$ cat config.mk
export PLATFORM = asap7
export DESIGN_NAME = vdp_super_res_pixel_writer
export DESIGN_NICKNAME = d
export VERILOG_FILES = /design/src/rtl/vdp_super_res_pkg.sv /design/src/rtl/vdp_super_res_write_fifo.sv /design/src/rtl/vdp_super_res_pixel_writer.sv
export SDC_FILE = /design/constraint.sdc
export NUM_CORES = 1
export LEC_CHECK = 0
export BUFFER_PORTS_ARGS = -buffer_cell BUFx2_ASAP7_75t_R
export CAP_MARGIN = 30
export CORE_UTILIZATION = 58
export CORNER = TC
export DETAILED_ROUTE_END_ITERATION = 12
export GPL_TIMING_DRIVEN = 1
export HOLD_SLACK_MARGIN = 5.0
export PLACE_DENSITY = 0.81
export SLEW_MARGIN = 20
export SYNTH_ARGS = -nofsm -noshare
export SYNTH_HDL_FRONTEND = slang
export SYNTH_HIERARCHICAL = 1
export SYNTH_MINIMUM_KEEP_SIZE = 0
export SYNTH_SLANG_ARGS = --single-unit
$ cat constraint.sdc
# times in ps, capacitances in fF
create_clock -name clk -period 310 [get_ports clk]
set_clock_uncertainty 15 [all_clocks]
set_input_delay 15.5 -clock clk [delete_from_list [all_inputs] [get_ports clk]]
set_output_delay 15.5 -clock clk [all_outputs]
set_load 0.5 [all_outputs]
$ cat src/rtl/vdp_super_res_pkg.sv
// Shared types and constants for the VDP super-resolution pixel writer.
// The write queue depth is selected in the top by SUPER_RES_WRITE_FIFO_EN.
package vdp_super_res_pkg;

  localparam int SHR_WIDTH     = 64;
  localparam int SHR_HEIGHT    = 64;
  localparam int SHR_PIXELS    = SHR_WIDTH * SHR_HEIGHT;
  localparam int SHR_ADDR_STEP = 2;
  localparam int SHR_IDX_W     = $clog2(SHR_PIXELS);

  // Dot-slot phase in which the VRAM write port is available to this block
  localparam logic [1:0] SHR_DOT_WRITE = 2'd2;

  typedef struct packed {
    logic [16:0] addr;
    logic [23:0] rgb;
  } shr_wr_entry_t;

  typedef enum logic [1:0] {
    SHR_PHASE_R = 2'd0,
    SHR_PHASE_G = 2'd1,
    SHR_PHASE_B = 2'd2
  } shr_phase_e;

  typedef enum logic {
    SHR_WR_IDLE = 1'b0,
    SHR_WR_REQ  = 1'b1
  } shr_wr_state_e;

  // VRAM word address of a pixel: one 32-bit word per pixel, so always even
  function automatic logic [16:0] shr_pixel_addr(input logic [SHR_IDX_W-1:0] idx);
    return 17'(idx) * 17'(SHR_ADDR_STEP);
  endfunction

endpackage

$ cat src/rtl/vdp_super_res_write_fifo.sv
// Write queue between pixel assembly and the VRAM arbiter.
// DEPTH=1 is a single holding register; larger depths are a circular buffer.
// Push while full is accepted only when a pop happens in the same cycle.
module vdp_super_res_write_fifo
  import vdp_super_res_pkg::*;
#(
  parameter int DEPTH = 1
) (
  input  logic          clk,
  input  logic          reset,
  input  logic          clear,
  input  logic          push,
  input  logic          pop,
  input  shr_wr_entry_t din,
  output shr_wr_entry_t dout,
  output logic          empty,
  output logic          full
);

  logic do_pop_s;
  logic do_push_s;

  // Accepted push/pop: pop needs data, push needs room or a simultaneous pop
  always_comb begin
    do_pop_s  = pop & ~empty;
    do_push_s = push & (~full | do_pop_s);
  end

  if (DEPTH == 1) begin : g_single

    logic          valid_r;
    shr_wr_entry_t data_r;

    // Occupancy of the holding register
    always_ff @(posedge clk or posedge reset) begin
      if (reset) begin
        valid_r <= 1'b0;
      end else if (clear) begin
        valid_r <= 1'b0;
      end else if (do_push_s) begin
        valid_r <= 1'b1;
      end else if (do_pop_s) begin
        valid_r <= 1'b0;
      end
    end

    // Holding register payload
    always_ff @(posedge clk or posedge reset) begin
      if (reset) begin
        data_r <= '0;
      end else if (do_push_s) begin
        data_r <= din;
      end
    end

    assign dout  = data_r;
    assign empty = ~valid_r;
    assign full  = valid_r;

  end else begin : g_ring

    localparam int PTR_W = $clog2(DEPTH);
    localparam int CNT_W = $clog2(DEPTH + 1);
    localparam logic [PTR_W-1:0] PTR_LAST = PTR_W'(DEPTH - 1);
    localparam logic [CNT_W-1:0] CNT_FULL = CNT_W'(DEPTH);

    shr_wr_entry_t    mem_r [DEPTH];
    logic [PTR_W-1:0] wr_ptr_r;
    logic [PTR_W-1:0] rd_ptr_r;
    logic [CNT_W-1:0] count_r;

    function automatic logic [PTR_W-1:0] ptr_next(input logic [PTR_W-1:0] ptr);
      if (ptr == PTR_LAST) begin
        return {PTR_W{1'b0}};
      end else begin
        return ptr + PTR_W'(1);
      end
    endfunction

    // Pointers and occupancy count
    always_ff @(posedge clk or posedge reset) begin
      if (reset) begin
        wr_ptr_r <= {PTR_W{1'b0}};
        rd_ptr_r <= {PTR_W{1'b0}};
        count_r  <= {CNT_W{1'b0}};
      end else if (clear) begin
        wr_ptr_r <= {PTR_W{1'b0}};
        rd_ptr_r <= {PTR_W{1'b0}};
        count_r  <= {CNT_W{1'b0}};
      end else begin
        if (do_push_s) begin
          wr_ptr_r <= ptr_next(wr_ptr_r);
        end
        if (do_pop_s) begin
          rd_ptr_r <= ptr_next(rd_ptr_r);
        end
        case ({do_push_s, do_pop_s})
          2'b10:   count_r <= count_r + CNT_W'(1);
          2'b01:   count_r <= count_r - CNT_W'(1);
          default: count_r <= count_r;
        endcase
      end
    end

    // Entry storage; a full push+pop overwrites the slot being popped
    always_ff @(posedge clk) begin
      if (do_push_s) begin
        mem_r[wr_ptr_r] <= din;
      end
    end

    assign dout  = mem_r[rd_ptr_r];
    assign empty = (count_r == {CNT_W{1'b0}});
    assign full  = (count_r == CNT_FULL);

  end

endmodule

$ cat src/rtl/vdp_super_res_pixel_writer.sv
// Super-resolution pixel writer: packs CPU bytes R,G,B into 24-bit pixels,
// queues them with their VRAM address and writes them out in the VDP write
// dot slot. Define SUPER_RES_WRITE_FIFO_EN for a 4-entry queue; otherwise
// a single holding register is used.
module vdp_super_res_pixel_writer
  import vdp_super_res_pkg::*;
(
  input  logic        reset,
  input  logic        clk,
  input  logic        super_high_res,
  input  logic [1:0]  dot_state,
  input  logic [7:0]  cpu_data,
  input  logic        cpu_data_stb,
  input  logic [11:0] load_idx,
  input  logic        load_idx_stb,
  output logic        vram_wr_req,
  output logic [16:0] vram_wr_addr,
  output logic [31:0] vram_wr_data,
  input  logic        vram_wr_ack,
  output logic        busy,
  output logic        overflow
);

`ifdef SUPER_RES_WRITE_FIFO_EN
  localparam int QUEUE_DEPTH = 4;
`else
  localparam int QUEUE_DEPTH = 1;
`endif

  shr_phase_e           phase_r;
  logic [7:0]           red_r;
  logic [7:0]           green_r;
  logic [SHR_IDX_W-1:0] pixel_idx_r;
  logic                 overflow_r;

  shr_wr_state_e        state_r;
  shr_wr_state_e        state_nxt_s;
  logic                 vram_wr_req_r;
  logic [16:0]          vram_wr_addr_r;
  logic [31:0]          vram_wr_data_r;

  logic                 pixel_done_s;
  logic                 pop_s;
  logic                 drop_s;
  logic                 load_head_s;
  shr_wr_entry_t        push_entry_s;
  shr_wr_entry_t        head_s;
  logic                 q_empty_s;
  logic                 q_full_s;

  // Pixel completion, queue push/pop qualification and the pushed entry
  always_comb begin
    pixel_done_s = super_high_res & ~load_idx_stb & cpu_data_stb &
                   (phase_r == SHR_PHASE_B);
    pop_s        = super_high_res & (state_r == SHR_WR_REQ) & vram_wr_ack;
    drop_s       = pixel_done_s & q_full_s & ~pop_s;
    push_entry_s.addr = shr_pixel_addr(pixel_idx_r);
    push_entry_s.rgb  = {red_r, green_r, cpu_data};
  end

  // Byte assembly, pixel index and sticky overflow
  always_ff @(posedge clk or posedge reset) begin
    if (reset) begin
      phase_r     <= SHR_PHASE_R;
      red_r       <= 8'h00;
      green_r     <= 8'h00;
      pixel_idx_r <= {SHR_IDX_W{1'b0}};
      overflow_r  <= 1'b0;
    end else if (!super_high_res) begin
      phase_r     <= SHR_PHASE_R;
      red_r       <= 8'h00;
      green_r     <= 8'h00;
      pixel_idx_r <= {SHR_IDX_W{1'b0}};
      overflow_r  <= 1'b0;
    end else if (load_idx_stb) begin
      phase_r     <= SHR_PHASE_R;
      red_r       <= 8'h00;
      green_r     <= 8'h00;
      pixel_idx_r <= load_idx;
      overflow_r  <= 1'b0;
    end else if (cpu_data_stb) begin
      case (phase_r)
        SHR_PHASE_R: begin
          red_r   <= cpu_data;
          phase_r <= SHR_PHASE_G;
        end
        SHR_PHASE_G: begin
          green_r <= cpu_data;
          phase_r <= SHR_PHASE_B;
        end
        SHR_PHASE_B: begin
          // Index advances even when the pixel is dropped
          phase_r     <= SHR_PHASE_R;
          pixel_idx_r <= pixel_idx_r + SHR_IDX_W'(1);
          if (drop_s) begin
            overflow_r <= 1'b1;
          end
        end
        default: begin
          phase_r <= SHR_PHASE_R;
        end
      endcase
    end
  end

  vdp_super_res_write_fifo #(
    .DEPTH (QUEUE_DEPTH)
  ) u_write_fifo (
    .clk   (clk),
    .reset (reset),
    .clear (~super_high_res),
    .push  (pixel_done_s),
    .pop   (pop_s),
    .din   (push_entry_s),
    .dout  (head_s),
    .empty (q_empty_s),
    .full  (q_full_s)
  );

  // Write FSM next state: request only in the write dot slot
  always_comb begin
    state_nxt_s = state_r;
    load_head_s = 1'b0;
    case (state_r)
      SHR_WR_IDLE: begin
        if (!q_empty_s && (dot_state == SHR_DOT_WRITE)) begin
          state_nxt_s = SHR_WR_REQ;
          load_head_s = 1'b1;
        end else begin
          state_nxt_s = SHR_WR_IDLE;
        end
      end
      SHR_WR_REQ: begin
        if (vram_wr_ack) begin
          state_nxt_s = SHR_WR_IDLE;
        end else begin
          state_nxt_s = SHR_WR_REQ;
        end
      end
      default: begin
        state_nxt_s = SHR_WR_IDLE;
      end
    endcase
  end

  // Write FSM state register
  always_ff @(posedge clk or posedge reset) begin
    if (reset) begin
      state_r <= SHR_WR_IDLE;
    end else if (!super_high_res) begin
      state_r <= SHR_WR_IDLE;
    end else begin
      state_r <= state_nxt_s;
    end
  end

  // Registered request outputs; address/data captured from the head on entry
  always_ff @(posedge clk or posedge reset) begin
    if (reset) begin
      vram_wr_req_r  <= 1'b0;
      vram_wr_addr_r <= 17'h00000;
      vram_wr_data_r <= 32'h00000000;
    end else if (!super_high_res) begin
      vram_wr_req_r  <= 1'b0;
      vram_wr_addr_r <= 17'h00000;
      vram_wr_data_r <= 32'h00000000;
    end else begin
      vram_wr_req_r <= (state_nxt_s == SHR_WR_REQ);
      if (load_head_s) begin
        vram_wr_addr_r <= head_s.addr;
        vram_wr_data_r <= {8'h00, head_s.rgb};
      end
    end
  end

  assign vram_wr_req  = vram_wr_req_r;
  assign vram_wr_addr = vram_wr_addr_r;
  assign vram_wr_data = vram_wr_data_r;
  assign busy         = q_full_s;
  assign overflow     = overflow_r;

endmodule

$ cat asap7_excerpts/config.mk
# Excerpt of asap7/config.mk
# The design's config.mk overrides what is set with ?=.
export DONT_USE_CELLS          = *x1p*_ASAP7* *xp*_ASAP7*
export DONT_USE_CELLS          += SDF* ICG*
export IO_PLACER_H             ?= M4
export IO_PLACER_V             ?= M5
export PLACE_DENSITY ?= 0.60
export MIN_ROUTING_LAYER       ?= M2
export MIN_CLK_ROUTING_LAYER   ?= M4
export MAX_ROUTING_LAYER       ?= M7
$ cat asap7_excerpts/tech.lef
# Excerpt of asap7/lef/asap7_tech_1x_201209.lef
LAYER M1
  TYPE ROUTING ;
  DIRECTION VERTICAL ;
  PITCH 0.036 ;
  WIDTH 0.018 ;
END M1
LAYER M2
  TYPE ROUTING ;
  DIRECTION HORIZONTAL ;
  WIDTH 0.018 ;
  PITCH 0.045 0.036 ;
END M2
LAYER M3
  TYPE ROUTING ;
  DIRECTION VERTICAL ;
  PITCH 0.036 ;
  WIDTH 0.018 ;
END M3
LAYER M4
  TYPE ROUTING ;
  DIRECTION HORIZONTAL ;
  PITCH 0.048 ;
  WIDTH 0.024 ;
END M4
LAYER M5
  TYPE ROUTING ;
  DIRECTION VERTICAL ;
  PITCH 0.048 ;
  WIDTH 0.024 ;
END M5
LAYER M6
  TYPE ROUTING ;
  DIRECTION HORIZONTAL ;
  PITCH 0.064 ;
  WIDTH 0.032 ;
END M6
LAYER M7
  TYPE ROUTING ;
  DIRECTION VERTICAL ;
  PITCH 0.064 ;
  WIDTH 0.032 ;
  TYPE ROUTING ;
  DIRECTION VERTICAL ;
END M7
# Excerpt of asap7/lef/asap7sc7p5t_28_R_1x_220121a.lef
SITE asap7sc7p5t
  CLASS CORE ;
  SIZE 0.054 BY 0.270 ;
END asap7sc7p5t
$ cat asap7_excerpts/setRC.tcl
# Excerpt of asap7/setRC.tcl
# Resistance in kohm and capacitance in fF, per um of wire. Final timing uses extracted values instead.
set_layer_rc -layer M2 -resistance 4.62311E-02 -capacitance 1.84542E-01
set_layer_rc -layer M3 -resistance 3.63251E-02 -capacitance 1.53955E-01
set_layer_rc -layer M4 -resistance 2.03083E-02 -capacitance 1.89434E-01
set_layer_rc -layer M5 -resistance 1.93005E-02 -capacitance 1.71593E-01
set_layer_rc -layer M6 -resistance 1.18619E-02 -capacitance 1.76146E-01
set_layer_rc -layer M7 -resistance 1.25311E-02 -capacitance 1.47030E-01
set_wire_rc -signal -resistance 3.23151E-02 -capacitance 1.73323E-01
set_wire_rc -clock -resistance 5.13971E-02 -capacitance 1.44549E-01
$ cat asap7_excerpts/cells.lib
/* Parts of the Liberty data used for synthesis and timing (excerpt, values as in the source).
   Cells: for some kinds of gate, the type with the most total area after synthesis (run 1). Some
   cells of the worst setup path after layout (run 1) are included. Some of that path's arcs have
   their delay table, in full. The other tables are samples, cut to their first index points. Units
   and nominal conditions, the same in each file, are given once. Everything else is left out. */
/* asap7/lib/NLDM/asap7sc7p5t_INVBUF_RVT_TT_nldm_220122.lib.gz */
library (asap7sc7p5t_INVBUF_RVT_TT_nldm_211120) {
  delay_model : table_lookup;
  capacitive_load_unit (1,ff);
  leakage_power_unit : "1pW";
  time_unit : "1ps";
  voltage_unit : "1V";
  nom_temperature : 25;
  nom_voltage : 0.7;
  operating_conditions (PVT_0P7V_25C) {
    process : 1;
    temperature : 25;
    voltage : 0.7;
  }
  lu_table_template (delay_template_7x7_x1) {
    variable_1 : input_net_transition;
    variable_2 : total_output_net_capacitance;
  }
  cell (BUFx24_ASAP7_75t_R) {
    area : 0.4374;
    pin (Y) {
      direction : output;
      function : "A";
      timing () {
        related_pin : "A";
        timing_sense : positive_unate;
        timing_type : combinational;
        cell_fall (delay_template_7x7_x1) {
          index_1 ("5, 10, 20, 40, 80, 160, 320");
          index_2 ("23.04, 46.08, 92.16, 184.32, 368.64, 737.28, 1474.56");
          values ( \
            "27.6257, 32.8015, 41.7679, 58.3218, 90.4972, 154.448, 282.201", \
            "29.5122, 34.6494, 43.577, 60.1877, 92.3288, 156.365, 284.074", \
            "33.0749, 38.2496, 47.2274, 63.7772, 95.9664, 159.92, 287.655", \
            "40.3835, 45.5676, 54.557, 71.0501, 103.202, 167.134, 294.878", \
            "51.9473, 57.3235, 66.4244, 83.1014, 115.293, 179.251, 306.961", \
            "68.1914, 73.9716, 83.4696, 100.399, 132.6, 196.875, 324.333", \
            "90.1594, 96.4879, 106.558, 124.016, 156.633, 220.908, 348.099" \
          );
        }
      }
    }
    pin (A) {
      direction : input;
      capacitance : 2.35026;
    }
  }
  cell (BUFx2_ASAP7_75t_R) {
    area : 0.0729;
    leakage_power () {
      value : 136.426;
    }
    pin (Y) {
      direction : output;
      function : "A";
    }
    pin (A) {
      direction : input;
      capacitance : 0.534279;
    }
  }
  cell (INVx1_ASAP7_75t_R) {
    area : 0.04374;
    leakage_power () {
      value : 51.1588;
    }
    pin (Y) {
      direction : output;
      function : "!A";
    }
    pin (A) {
      direction : input;
      capacitance : 0.619928;
    }
  }
}
/* asap7/lib/NLDM/asap7sc7p5t_OA_RVT_TT_nldm_211120.lib.gz */
library (asap7sc7p5t_OA_RVT_TT_nldm_211120) {
  cell (OA211x2_ASAP7_75t_R) {
    area : 0.11664;
    leakage_power () {
      value : 158.446;
    }
    pin (Y) {
      direction : output;
      function : "(A1 * B * C) + (A2 * B * C)";
    }
    pin (A1) {
      direction : input;
      capacitance : 0.488092;
    }
    pin (A2) {
      direction : input;
      capacitance : 0.516908;
    }
    pin (B) {
      direction : input;
      capacitance : 0.393812;
    }
    pin (C) {
      direction : input;
      capacitance : 0.404454;
    }
  }
}
/* asap7/lib/NLDM/asap7sc7p5t_SEQ_RVT_TT_nldm_220123.lib */
library (asap7sc7p5t_SEQ_RVT_TT_nldm_220123) {
  lu_table_template (delay_template_7x7) {
    variable_1 : input_net_transition;
    variable_2 : total_output_net_capacitance;
  }
  power_lut_template (passive_power_template_7x1) {
    variable_1 : input_transition_time;
  }
  cell (DFFASRHQNx1_ASAP7_75t_R) {
    area : 0.37908;
    leakage_power () {
      value : 288.555;
    }
    pin (QN) {
      direction : output;
      function : "IQN";
      timing () {
        related_pin : "CLK";
        timing_sense : non_unate;
        timing_type : rising_edge;
        cell_rise (delay_template_7x7) {
          index_1 ("5, 10, 20, 40, 80, 160, 320");
          index_2 ("0.72, 1.44, 2.88, 5.76, 11.52, 23.04, 46.08");
          values ( \
            "51.286, 56.4726, 65.0016, 79.1087, 103.387, 149.391, 240.437", \
            "53.0107, 58.1956, 66.7304, 80.8384, 105.117, 151.12, 242.151", \
            "56.3661, 61.5683, 70.0939, 84.197, 108.496, 154.343, 245.679", \
            "61.9452, 67.1315, 75.668, 89.7751, 114.05, 160.054, 251.087", \
            "69.8395, 75.034, 83.5705, 97.6775, 121.97, 167.944, 259.157", \
            "80.5917, 85.7686, 94.3048, 108.414, 132.658, 178.637, 269.669", \
            "94.6007, 99.7828, 108.309, 122.414, 146.703, 192.672, 283.54" \
          );
        }
      }
    }
    pin (CLK) {
      direction : input;
      capacitance : 0.462899;
      internal_power () {
        when : "(!D * !RESETN * !SETN * !QN)";
        rise_power (passive_power_template_7x1) {
          index_1 ("5, 10");
          values ( \
            "0.267014, 0.264108" \
          );
        }
      }
    }
    pin (D) {
      direction : input;
      capacitance : 0.561679;
    }
    pin (RESETN) {
      direction : input;
      capacitance : 0.73979;
    }
    pin (SETN) {
      direction : input;
      capacitance : 1.07945;
    }
    ff (IQN,IQNN) {
      clear : "!SETN";
      clocked_on : "CLK";
      next_state : "!D";
      preset : "!RESETN";
    }
  }
}
/* asap7/lib/NLDM/asap7sc7p5t_SIMPLE_RVT_TT_nldm_211120.lib.gz */
library (asap7sc7p5t_SIMPLE_RVT_TT_nldm_211120) {
  lu_table_template (delay_template_7x7_x1) {
    variable_1 : input_net_transition;
    variable_2 : total_output_net_capacitance;
  }
  cell (NAND2x1_ASAP7_75t_R) {
    area : 0.08748;
    leakage_power () {
      value : 91.2355;
    }
    pin (Y) {
      direction : output;
      function : "(!A) + (!B)";
    }
    pin (A) {
      direction : input;
      capacitance : 0.990183;
    }
    pin (B) {
      direction : input;
      capacitance : 0.990331;
    }
  }
  cell (OR4x1_ASAP7_75t_R) {
    area : 0.10206;
    pin (Y) {
      direction : output;
      function : "(A) + (B) + (C) + (D)";
      timing () {
        related_pin : "A";
        timing_sense : positive_unate;
        timing_type : combinational;
        cell_fall (delay_template_7x7_x1) {
          index_1 ("5, 10, 20, 40, 80, 160, 320");
          index_2 ("0.72, 1.44, 2.88, 5.76, 11.52, 23.04, 46.08");
          values ( \
            "31.7586, 35.8419, 42.4204, 53.4668, 73.1916, 110.874, 185.607", \
            "32.5444, 36.6141, 43.2247, 54.2586, 73.9771, 111.687, 186.401", \
            "34.8746, 38.9533, 45.5377, 56.5837, 76.3293, 114.017, 188.751", \
            "40.6072, 44.657, 51.1899, 62.2446, 81.9758, 119.677, 194.4", \
            "49.3428, 53.5045, 60.4767, 71.8602, 91.7959, 129.553, 204.302", \
            "62.3564, 66.7744, 73.6248, 84.9738, 105.066, 143.264, 217.928", \
            "81.5583, 86.2878, 93.4991, 105.023, 125.225, 163.369, 238.772" \
          );
        }
      }
    }
    pin (A) {
      direction : input;
      capacitance : 0.596175;
    }
    pin (B) {
      direction : input;
      capacitance : 0.551855;
    }
    pin (C) {
      direction : input;
      capacitance : 0.547777;
    }
    pin (D) {
      direction : input;
      capacitance : 0.567232;
    }
  }
}
# == Word-level counts from Yosys, hierarchy flattened ==
# Index checks and enable logic that the tools add are counted.
# Widths: inputs -> output; s select.
# totals
word_cells,75
reg_bits,118
output_inout_bits,52
input_bits,28
# classes
reduce_logical,6
n_addsub,1
eq_ne,10
bitwise,14
muxes,33
# ops
op,n
$mux 32,2
$mux 8,8
$mux 12,4
$mux 17,2
$ne 3x1->1 const B,6
$add 12x1->12 const B,1
$mux 1,12
$and 1x1->1,9
$mux 2,3
$reduce_and 2->1,3
$eq 2x2->1 const B,2
$not 1->1,4
$pmux 2 s2,1
$reduce_and 3->1,1
$eq 2x1->1 const B,1
$logic_not 2->1,1
$ne 2x1->1 const B,1
$pmux 1 s2,1
$logic_and 1x1->1,1
$or 1x1->1,1

# == Depth between registers and ports, before layout ==
# Gate-level depths: netlist (run 1).
# logic_depth
ltp_word,11
depth_mapped,9
mapped_depth_nobuf,6

# == Hierarchy ==
# The synthesis (run 1) kept the hierarchy.
# by_module_without_submodules
module,n_inst,seq_area_each_um2,cells_each,area_each_um2
vdp_super_res_pixel_writer,1,27.673,369,52.692
vdp_super_res_write_fifo,1,15.921,181,27.046

# == Worst setup path before layout (run 1) ==
# Ideal clock, no wire load.
# synth_timing
kind,reg-to-reg
start,register pixel_idx_r[2]
end,register pixel_idx_r[8]
period_less_slack_ps,272.5
setup_time_ps,8.7
stages_incl_launch_ff,6
arrival_ps,248.8
required_time_ps,286.3
path_buffers,1
path_slack_ps,37.5
cell_sequence,DFFASRHQNx1 OR5x1 BUFx6f OR3x1 OR3x1 AO32x1
# synth_between
elab_chain_cells,5
# synth_rtl
element,line,source
from (decl),vdp_super_res_pixel_writer.sv:33,logic [SHR_IDX_W-1:0] pixel_idx_r;
from (signal assigned),vdp_super_res_pixel_writer.sv:67,pixel_idx_r <= {SHR_IDX_W{1'b0}};
from (signal assigned),vdp_super_res_pixel_writer.sv:73,pixel_idx_r <= {SHR_IDX_W{1'b0}};
from (signal assigned),vdp_super_res_pixel_writer.sv:79,pixel_idx_r <= load_idx;
$add 12x1->12,vdp_super_res_pixel_writer.sv:94,pixel_idx_r <= pixel_idx_r + SHR_IDX_W'(1);
$mux 12,vdp_super_res_pixel_writer.sv:82,case (phase_r)
$mux 12,vdp_super_res_pixel_writer.sv:81,end else if (cpu_data_stb) begin
$mux 12,vdp_super_res_pixel_writer.sv:75,end else if (load_idx_stb) begin
$mux 12,vdp_super_res_pixel_writer.sv:69,end else if (!super_high_res) begin
# Every way passes these cells. The select of a mux whose other input is x is not followed.
# A chain may end at the register's enable or synchronous reset.

# == The excerpt's cells in the synthesized netlist (run 1) ==
# synth_cell_usage
lib_cell,n,total_area_um2
DFFASRHQNx1,115,43.594
NAND2x1,84,7.348
OA211x2,50,5.832
INVx1,126,5.511
BUFx2,29,2.114
OR4x1,5,0.510
types not in the excerpt (23),141,14.828
all cells,550,79.738

# == Cell delays on the worst setup path of the routed design (run 1) ==
# With extracted wires. A load is pins plus wire; the timer also models wire resistance, so a delay can differ from the table's value at that load.
# layout_launch
kind,reg-to-reg
launch_clk_at_ps,81.1
# layout_path_arcs
lib_cell,pins,edge_in_out,input_wire_delay_ps,input_transition_ps,load_cap_fF,arc_delay_ps
DFFASRHQNx1,CLK -> QN,rise -> rise,0.0,13.2,1.38,58.8
INVx1,A -> Y,rise -> fall,0.1,25.5,2.05,16.8
OR4x1,A -> Y,fall -> fall,0.3,20.1,2.47,43.6
BUFx24,A -> Y,fall -> fall,0.2,26.8,73.45,33.7
NAND2x1,B -> Y,fall -> rise,66.9,212.0,0.88,40.1
OA211x2,B -> Y,rise -> rise,0.1,43.5,0.81,34.1
# layout_capture
arrival_ps,375.8
required_time_ps,355.8
path_slack_ps,-20.0

==> results.sh, run 1 <==
export IMPL_status="finished with violations"
export IMPL_failed_checks="setup timing"
export IMPL_synth_top_cell_area_share_pct=54.7
export IMPL_start_util_pct=58.9
export IMPL_ir_drop_mv=4.52
export IMPL_cts_tree="built"
export IMPL_p_per_area_mw_per_mm2=9050
export IMPL_clk_pin_slew_ps=13
export IMPL_core_um2=135
export IMPL_crit_family="simple AND/OR/NAND/NOR gates"
export IMPL_syn_cell_area_um2=79.7
export IMPL_clkSinkCount=115
export IMPL_row_count=43
export IMPL_fin_nets=878
export IMPL_worstReg2RegStart="vram_wr_req"
export IMPL_synth_cells=550
export IMPL_fin_crit_ps=330
export IMPL_antennaDiodeCount=0
export IMPL_synthSimpleGateAreaFrac_pct=14.3
export IMPL_leakage_nw=83.0
export IMPL_synth_seq_area_share_pct=54.7
export IMPL_tns_ps=-241
export IMPL_gp_congestion=0.540
export IMPL_io_pins=80
export IMPL_worstPathRequired_ps=356
export IMPL_synth_fa_ha_area_share_pct=0
export IMPL_hold_class="primary input to register"
export IMPL_max_cap_viol_count=0
export IMPL_root_buffer="BUFx4"
export IMPL_dr_total_vias=5949
export IMPL_synth_compound_area_share_pct=19.5
export IMPL_async_flop_share_pct=100
export IMPL_avgSynthCellArea_um2=0.145
export IMPL_drc=0
export IMPL_fin_ws_ps=-20.0
export IMPL_area_growth_synth_to_final_pct=31.2
export IMPL_synth_seq_cells=115
export IMPL_period_share_pct=106
export IMPL_first_iter_violations=115
export IMPL_grt_pass1_wl_um=2740
export IMPL_grt_pass1_vias=5707
export IMPL_maxClockFrequency_mhz=3030
export IMPL_ant_nets=0
export IMPL_r2r_cells=5
export IMPL_setup_viol=22
export IMPL_worstSetupEndpointType="register"
export IMPL_grt_usage_pct=11.2
export IMPL_die_height_um=13.7
export IMPL_ys_top_cells_by_area="DFFASRHQNx1, NAND2x1, OA211x2, INVx1, OA21x2"
export IMPL_die_area_um2=188
export IMPL_maxSlewViolCount=0
export IMPL_path_max_fanout=83
export IMPL_crit_path_max_incr_delay_ps=59
export IMPL_clock_latency_ps=81
export IMPL_hold_viol_final=0
export IMPL_synth_comb_area_leader="compound AO/OA/AOI/OAI gates"
export IMPL_hp_start="load_idx[5]"
export IMPL_drive_gt1_share_pct=38.5
export IMPL_rsz0062_at_grt="no"
export IMPL_r2r_setup_slack_ps=-20
export IMPL_start_kind="register"
export IMPL_synth_top_cell_by_area="DFFASRHQNx1"
export IMPL_detail_route_wirelength_um=1640
export IMPL_hold_end="pixel_idx_r[5]"
export IMPL_crit_chain="INVx1 > OR4x1 > BUFx24 > NAND2x1 > OA211x2"
export IMPL_min_path_cells=6
export IMPL_synth_most_common_cell="INVx1"
export IMPL_grt_max_degree=84
export IMPL_synth_xor_area_share_pct=0
export IMPL_synth_cell_types=29
export IMPL_final_util_pct=77.2
export IMPL_cp_num_buf_inv=2
export IMPL_fill_cells=616
export IMPL_slowest_stage="DFFASRHQNx1"
export IMPL_numPlacedInstances=806
export IMPL_fp_dieW_um=13.7
export IMPL_post_dp_hpwl_um=977
export IMPL_grt_overflow=0
export IMPL_worst_pin_slew_ps=214
export IMPL_wl_per_cell_um=1.73
export IMPL_viasPerCell=6.28
export IMPL_crit_type="register to register"
export IMPL_ys_flop_type="DFFASRHQNx1"
export IMPL_cts_buffers=17
export IMPL_htreeDepth=4
export IMPL_synth_common_cells="INVx1, DFFASRHQNx1, NAND2x1"
export IMPL_fin_cells=948
export IMPL_yosysWarnings=33
export IMPL_clk_path_buf_depth=2
export IMPL_maxSlewHeadroom_pct=33.0
export IMPL_worstPathArrival_ps=376
export IMPL_first_pass_iters=4
export IMPL_rr_endpoint="vram_wr_addr[6]"
export IMPL_io_buffer_count=71
per-layer routing:
| layer | share of wire [%] | GRT usage, % | routed length (um) |
|---|---|---|---|
| M2 | 33 | 24.2 | 536 |
| M3 | 52 | 23.6 | 854 |
| M4 | 12 | 3.04 | 189 |
| M5 | 3.4 | 3.78 | 56 |
| M6 | 0 | 0 | 0 |
| M7 | 0 | 0 | 0 |
logic make-up (layout without fill, tap and decap cells):
group	after synthesis	after routing
other cells	3	128
buf+inv	167	354
flops	115	115
compound gates	139	139
simple gates	126	126
state kept, by name, summed over array words and instances (netlist names):
name / cells
vram_wr_data: 24
green_r: 8
phase_r: 2
red_r: 8
u_write_fifo/full: 1
vram_wr_addr: 17
u_write_fifo/dout: 41
overflow: 1
vram_wr_req: 1
pixel_idx_r: 12
cell usage in the layout, fill, tap and decap left out, drive strengths merged:
master       n
AO22        16
AO21        13
OR3          6
NAND2       84
NOR2        11
NOR3         1
AND2         3
AND3         5
AO32         6
OR2          3
OA21        45
AND5         1
OR4          6
AOI21        2
OR5          4
OA211       50
BUF        227
DFFASRHQN  115
OAI21        4
AOI211       1
TIELO       13
AND4         2
INV        127
OAI22        2
TIEHI      115
worst min-delay path: stages:
cell and delay (ps):
BUFx2 15, BUFx2 17, BUFx2 17, AO21x1 18, BUFx2 17, AO21x1 19
metrics by stage:
step | hold WS (ps) | total power [mW] | instance area, um2 | setup slack, ps
5_1_grt | 6.11 | 0.973 | 105 | 2.12
3_5_place_dp | 26.9 | 0.426 | 91.2 | 31.1
2_1_floorplan | 7.24 | 0.411 | 85.2 | 37.5
3_3_place_gp | 25.1 | 0.425 | 91.2 | 35.9
6_report | 8.57 | 0.946 | 105 | -20.0
4_1_cts | 5.58 | 0.946 | 104 | 9.98
power breakdown:
group | total, mW | switching (mW) | internal, mW
logic | 0.109 | 0.0576 | 0.0511
registers | 0.336 | 0.0132 | 0.323
clock network | 0.502 | 0.169 | 0.333
total | 0.946 | 0.240 | 0.707
repair_timing:
item / 4_1_cts / 5_1_grt
hold buffers: 110 / 0
resized for setup: 0 / 1
hold endpoints to repair: 133 / 0
setup endpoints to repair: 0 / 4
setup buffers: 0 / 1
final cells by class:
type | count | area (um2) | share of cell area [%]
Timing Repair Buffer | 197 | 15.1 | 14.5
Inverter | 126 | 5.53 | 5.28
Tie cell | 128 | 5.60 | 5.35
Clock buffer | 30 | 5.18 | 4.95
Clock inverter | 1 | 0.0729 | 0.0697
Multi-Input combinational cell | 265 | 27.0 | 25.8
Sequential cell | 115 | 43.6 | 41.7
Tap cell | 86 | 2.51 | 2.40
worst max-delay path by stage:
stage	from	slack, ps	endpoint	cells past startpoint
finish	vram_wr_req	-20	vram_wr_addr[6]	5
global route	pixel_idx_r[4]	2	pixel_idx_r[10]	7
CTS	pixel_idx_r[3]	10	pixel_idx_r[10]	7
detailed placement	phase_r[0]	31	u_write_fifo/dout[37]	6
global placement	phase_r[0]	36	u_write_fifo/dout[39]	6
floorplan	pixel_idx_r[2]	37	pixel_idx_r[8]	5
Note: power is estimated with default switching activity, not from simulation.
==> inputs of run 2 (changes only) <==
==> constraint.sdc (replaced) <==
# times in ps, capacitances in fF
create_clock -name clk -period 310 [get_ports clk]
set_clock_uncertainty 15 [all_clocks]
set_input_delay 31 -clock clk [delete_from_list [all_inputs] [get_ports clk]]
set_output_delay 31 -clock clk [all_outputs]
set_load 0.5 [all_outputs]
==> run 2 against run 1 <==
  * The flow now finishes without violations
  * Core utilization is 1.1 points lower
  * Via count is 0.67% lower
  * Worst setup slack better by 34 ps
  * Critical path depth is 1 lower
  * Critical path type unchanged
==> results.sh, run 2 (synthesis gave the netlist of run 1 again) <==
export IMPL_rr_endpoint="vram_wr_data[22]"
export IMPL_grt_max_degree=84
export IMPL_fin_hold_ws_ps=9.47
export IMPL_slowest_stage="DFFASRHQNx1"
export IMPL_status="finished, final reports clean"
export IMPL_fin_ws_ps=14.1
export IMPL_clk_path_buf_depth=2
export IMPL_p_int_mw=0.674
export IMPL_wl_per_cell_um=1.77
export IMPL_drive_gt1_share_pct=37.1
export IMPL_path_max_fanout=83
export IMPL_fin_crit_ps=296
export IMPL_area_growth_synth_to_final_pct=29.3
export IMPL_worstReg2RegStart="u_write_fifo/full"
export IMPL_antennaDiodeCount=0
export IMPL_top_layer="M5"
export IMPL_pwr_share_clk_pct=53.0
export IMPL_cts_setup_buffers=0
export IMPL_worst_pin_slew_ps=137
export IMPL_core_um2=135
export IMPL_final_common_cell="BUFx2"
export IMPL_pre_cts_ws_ps=35.7
export IMPL_crit_type="register to register"
export IMPL_dr_total_vias=5909
export IMPL_final_cell_mix="BUFx2, INVx1, DFFASRHQNx1, TIEHIx1, NAND2x1"
export IMPL_grt_pass1_wl_um=2700
export IMPL_row_count=43
export IMPL_maxSlewViolCount=0
export IMPL_first_pass_iters=4
export IMPL_tns_ps=0
export IMPL_regArea_um2=43.6
export IMPL_root_buffer="BUFx4"
export IMPL_drc=0
export IMPL_seqPwrFrac_pct=35.8
export IMPL_period_share_pct=95.4
export IMPL_grt_pass1_vias=5520
export IMPL_wl_m4_um=195
export IMPL_r2r_setup_slack_ps=14
export IMPL_worstPathArrival_ps=342
export IMPL_ir_drop_mv=4.38
export IMPL_ant_nets=0
export IMPL_multi_input_area_um2=27.0
export IMPL_fin_nets=858
export IMPL_crit_family="simple AND/OR/NAND/NOR gates"
export IMPL_grt_usage_pct=11.0
export IMPL_viasPerCell=6.36
export IMPL_hold_viol_final=0
export IMPL_max_cap_viol_count=0
export IMPL_clock_latency_ps=83
export IMPL_final_cell_area_um2=103
export IMPL_crit_chain="OR4x1 > BUFx24 > NAND2x1 > OA211x2"
export IMPL_largest_reg_flops=41
export IMPL_first_iter_violations=125
export IMPL_r2r_cells=4
export IMPL_hp_start="load_idx_stb"
export IMPL_cts_tree="built"
export IMPL_setup_viol=0
export IMPL_leakage_nw=81.3
export IMPL_io_buffer_count=71
export IMPL_hold_end="pixel_idx_r[4]"
export IMPL_switchingPower_mw=0.264
export IMPL_worstPathRequired_ps=356
export IMPL_numPlacedInstances=808
export IMPL_htreeDepth=4
export IMPL_start_kind="register"
export IMPL_detail_route_wirelength_um=1640
export IMPL_p_sw_share_pct=28.1
export IMPL_m3_length_um=859
export IMPL_die_height_um=13.7
export IMPL_fin_cells=929
export IMPL_die_area_um2=188
export IMPL_fill_cells=603
export IMPL_dpl_cell_area_um2=91.4
export IMPL_min_path_cells=4
export IMPL_p_per_area_mw_per_mm2=9090
export IMPL_wl_m2_um=542
export IMPL_rsz0062_at_grt="no"
export IMPL_power_mw=0.938
export IMPL_crit_path_max_incr_delay_ps=76
export IMPL_maxClockFrequency_mhz=3380
export IMPL_combPwrFrac_pct=11.2
export IMPL_final_util_pct=76.2
export IMPL_io_pins=80
export IMPL_hold_class="primary input to register"
export IMPL_start_util_pct=58.9
export IMPL_clk_pin_slew_ps=14
export IMPL_post_dp_hpwl_um=1010
export IMPL_grt_overflow=0
export IMPL_cts_buffers=17
export IMPL_cp_num_buf_inv=1
export IMPL_clkSinkCount=115
export IMPL_gp_congestion=0.535
export IMPL_fp_dieW_um=13.7
export IMPL_maxSlewHeadroom_pct=57.2
export IMPL_worstSetupEndpointType="register"
[run 2: final cells by class]
cell class                      instances  area share [%]
Sequential cell                       115            42.3
Multi-Input combinational cell        265            26.2
Timing Repair Buffer                  177            13.3
Tie cell                              128            5.43
Inverter                              126            5.36
Clock buffer                           22            4.23
Tap cell                               86            2.43
Clock inverter                         10           0.806
[run 2: timing repair]
action	4_1_cts	5_1_grt
gates resized for setup	0	1
endpoints found under the setup margin	0	26
hold buffers	86	3
hold endpoints to repair	101	2
[run 2: worst max-delay path by stage]
| stage | start | to | slack, ps | cells after the start |
|---|---|---|---|---|
| floorplan | pixel_idx_r[2] | pixel_idx_r[8] | 37 | 5 |
| global placement | super_high_res | pixel_idx_r[10] | 39 | 5 |
| detailed placement | vram_wr_req | u_write_fifo/dout[40] | 36 | 6 |
| CTS | pixel_idx_r[3] | pixel_idx_r[10] | 23 | 6 |
| global route | pixel_idx_r[3] | pixel_idx_r[10] | 14 | 6 |
| finish | u_write_fifo/full | vram_wr_data[22] | 14 | 4 |
[run 2: worst reg2reg max path, stage delays in order, from the launching register on]
cell and delay [ps]:
DFFASRHQNx1 76, OR4x1 54, BUFx24 36, NAND2x1 63
OA211x2 31
[run 2: routing by layer]
metal,GRT usage (%),vias to the layer above
M1,-,2186
M6,0,0
M7,0,-
M4,3.77,59
M3,22.7,442
M2,24.6,3222
M5,3.11,0
[run 2: power groups by stage]
stage / Sequential [mW] / Clock (mW) / Combinational (mW)
after detailed placement: 0.342 / 0 / 0.0847
final: 0.336 / 0.497 / 0.105
after floorplan: 0.341 / 0 / 0.0704
after global routing: 0.336 / 0.516 / 0.111
after global placement: 0.342 / 0 / 0.0834
after CTS: 0.335 / 0.498 / 0.102
==> inputs of run 3 (changes only) <==
CORE_UTILIZATION = 45   (was 58)
PLACE_DENSITY = 0.66   (was 0.81)
==> run 3 against run 2 <==
  * Via count is 2.4% lower
  * Register-to-register slack better by 4 ps
  * Worst setup slack improved by 4.1 ps
  * Global-route usage shrank 2.4 points
  * Routed wire length is 3.5% lower
  * Hold slack improved by 0.84 ps
  * Critical endpoint is now u_write_fifo/dout[18]
  * Largest cell class unchanged
  * Largest power group unchanged
==> results.sh, run 3 (synthesis gave the netlist of run 1 again) <==
export IMPL_status="finished, final reports clean"
export IMPL_fin_crit_ps=292
export IMPL_hold_viol_final=0
export IMPL_worstPathArrival_ps=339
export IMPL_crit_type="register to register"
export IMPL_pre_cts_ws_ps=27.7
export IMPL_maxClockFrequency_mhz=3430
export IMPL_fill_cells=923
export IMPL_area_growth_synth_to_final_pct=29.8
export IMPL_post_dp_hpwl_um=1070
export IMPL_first_iter_violations=173
export IMPL_largest_reg_flops=41
export IMPL_min_path_cells=5
export IMPL_io_pins=80
export IMPL_die_area_um2=234
export IMPL_final_cell_mix="BUFx2, INVx1, DFFASRHQNx1, TIEHIx1, NAND2x1"
export IMPL_setup_viol=0
export IMPL_io_buffer_count=71
export IMPL_drive_gt1_share_pct=37.3
export IMPL_grt_overflow=0
export IMPL_grt_pass1_vias=5425
export IMPL_dr_total_vias=5767
export IMPL_hold_class="primary input to register"
export IMPL_tns_ps=0
export IMPL_fp_dieW_um=15.3
export IMPL_ir_drop_mv=3.30
export IMPL_row_count=49
export IMPL_leakage_nw=80.9
export IMPL_first_pass_iters=3
export IMPL_worst_pin_slew_ps=180
export IMPL_start_kind="register"
export IMPL_gp_congestion=0.541
export IMPL_start_util_pct=45.4
export IMPL_worstSetupEndpointType="register"
export IMPL_ctsResizeCount=0
export IMPL_antennaDiodeCount=0
export IMPL_detail_route_wirelength_um=1580
export IMPL_max_cap_viol_count=0
export IMPL_maxSlewViolCount=0
export IMPL_maxSlewHeadroom_pct=43.7
export IMPL_fin_nets=862
export IMPL_grt_pass1_wl_um=2600
export IMPL_p_per_area_mw_per_mm2=9130
export IMPL_root_buffer="BUFx4"
export IMPL_final_common_cell="BUFx2"
export IMPL_ant_nets=0
export IMPL_cts_buffers=17
export IMPL_worstPathRequired_ps=357
export IMPL_grt_usage_pct=8.65
export IMPL_period_share_pct=94.1
export IMPL_path_max_fanout=22
export IMPL_clk_path_buf_depth=2
export IMPL_core_um2=176
export IMPL_grt_max_degree=43
export IMPL_wl_per_cell_um=1.68
export IMPL_die_height_um=15.3
export IMPL_rsz0062_at_grt="no"
export IMPL_fin_ws_ps=18.2
export IMPL_r2r_cells=6
export IMPL_drc=0
export IMPL_clock_latency_ps=82
export IMPL_clk_pin_slew_ps=14
export IMPL_cts_tree="built"
export IMPL_final_util_pct=58.9
export IMPL_clkSinkCount=115
export IMPL_htreeDepth=4
export IMPL_viasPerCell=6.12
## run 3: area by class of cell
class,count,area [um2],area share (%)
Clock buffer,29,5.18,5.00
Multi-Input combinational cell,265,26.9,26.0
Tap cell,98,2.86,2.76
Sequential cell,115,43.6,42.1
Tie cell,128,5.60,5.41
Timing Repair Buffer,181,13.7,13.3
Inverter,126,5.54,5.35
Clock inverter,1,0.0875,0.0845
## run 3: through the flow
step	hold WS [ps]	std cells	cell area, um2	power, mW
6_report	10.3	943	104	0.945
4_1_cts	7.37	943	104	0.949
5_1_grt	7.93	943	104	0.972
3_5_place_dp	43.4	825	91.9	0.427
3_3_place_gp	43.0	825	91.9	0.426
2_1_floorplan	22.7	675	85.2	0.411
## run 3: what timing repair did
action | 4_1_cts | 5_1_grt
endpoints found under the hold margin | 100 | 0
setup buffers | 0 | 0
hold buffers | 88 | 0
## run 3: final timing paths
path | start | end | slack [ps]
setup / recovery | phase_r[0] | u_write_fifo/dout[18] | 18
hold / removal | cpu_data_stb | phase_r[1] | 10
setup reg to reg | phase_r[0] | u_write_fifo/dout[18] | 18
hold reg to reg | overflow | overflow | 45
max in group asynchronous | reset | u_write_fifo/dout[11] | 203
min in group asynchronous | reset | vram_wr_addr[2] | 22
## run 3: worst max-delay path, cell delays in order (launching register included)
cell         delay, ps
DFFASRHQNx1         76
NAND2x1             31
NOR2x1              18
AND2x2              27
OAI21x1             14
BUFx3               47
OA21x2              34
## run 3: where the power goes
| group | internal, mW | leakage (nW) | switching [mW] |
|---|---|---|---|
| Sequential | 0.323 | 19.0 | 0.0130 |
| Clock | 0.335 | 7.59 | 0.170 |
| Combinational | 0.0487 | 54.4 | 0.0557 |
## run 3: per-layer routing
metal	vias up	GRT usage [%]	wire [um]
M7	-	0	0
M1	2192	-	-
M3	365	16.3	760
M4	60	2.91	163
M2	3150	21.0	613
M5	0	2.62	44
M6	0	0	0
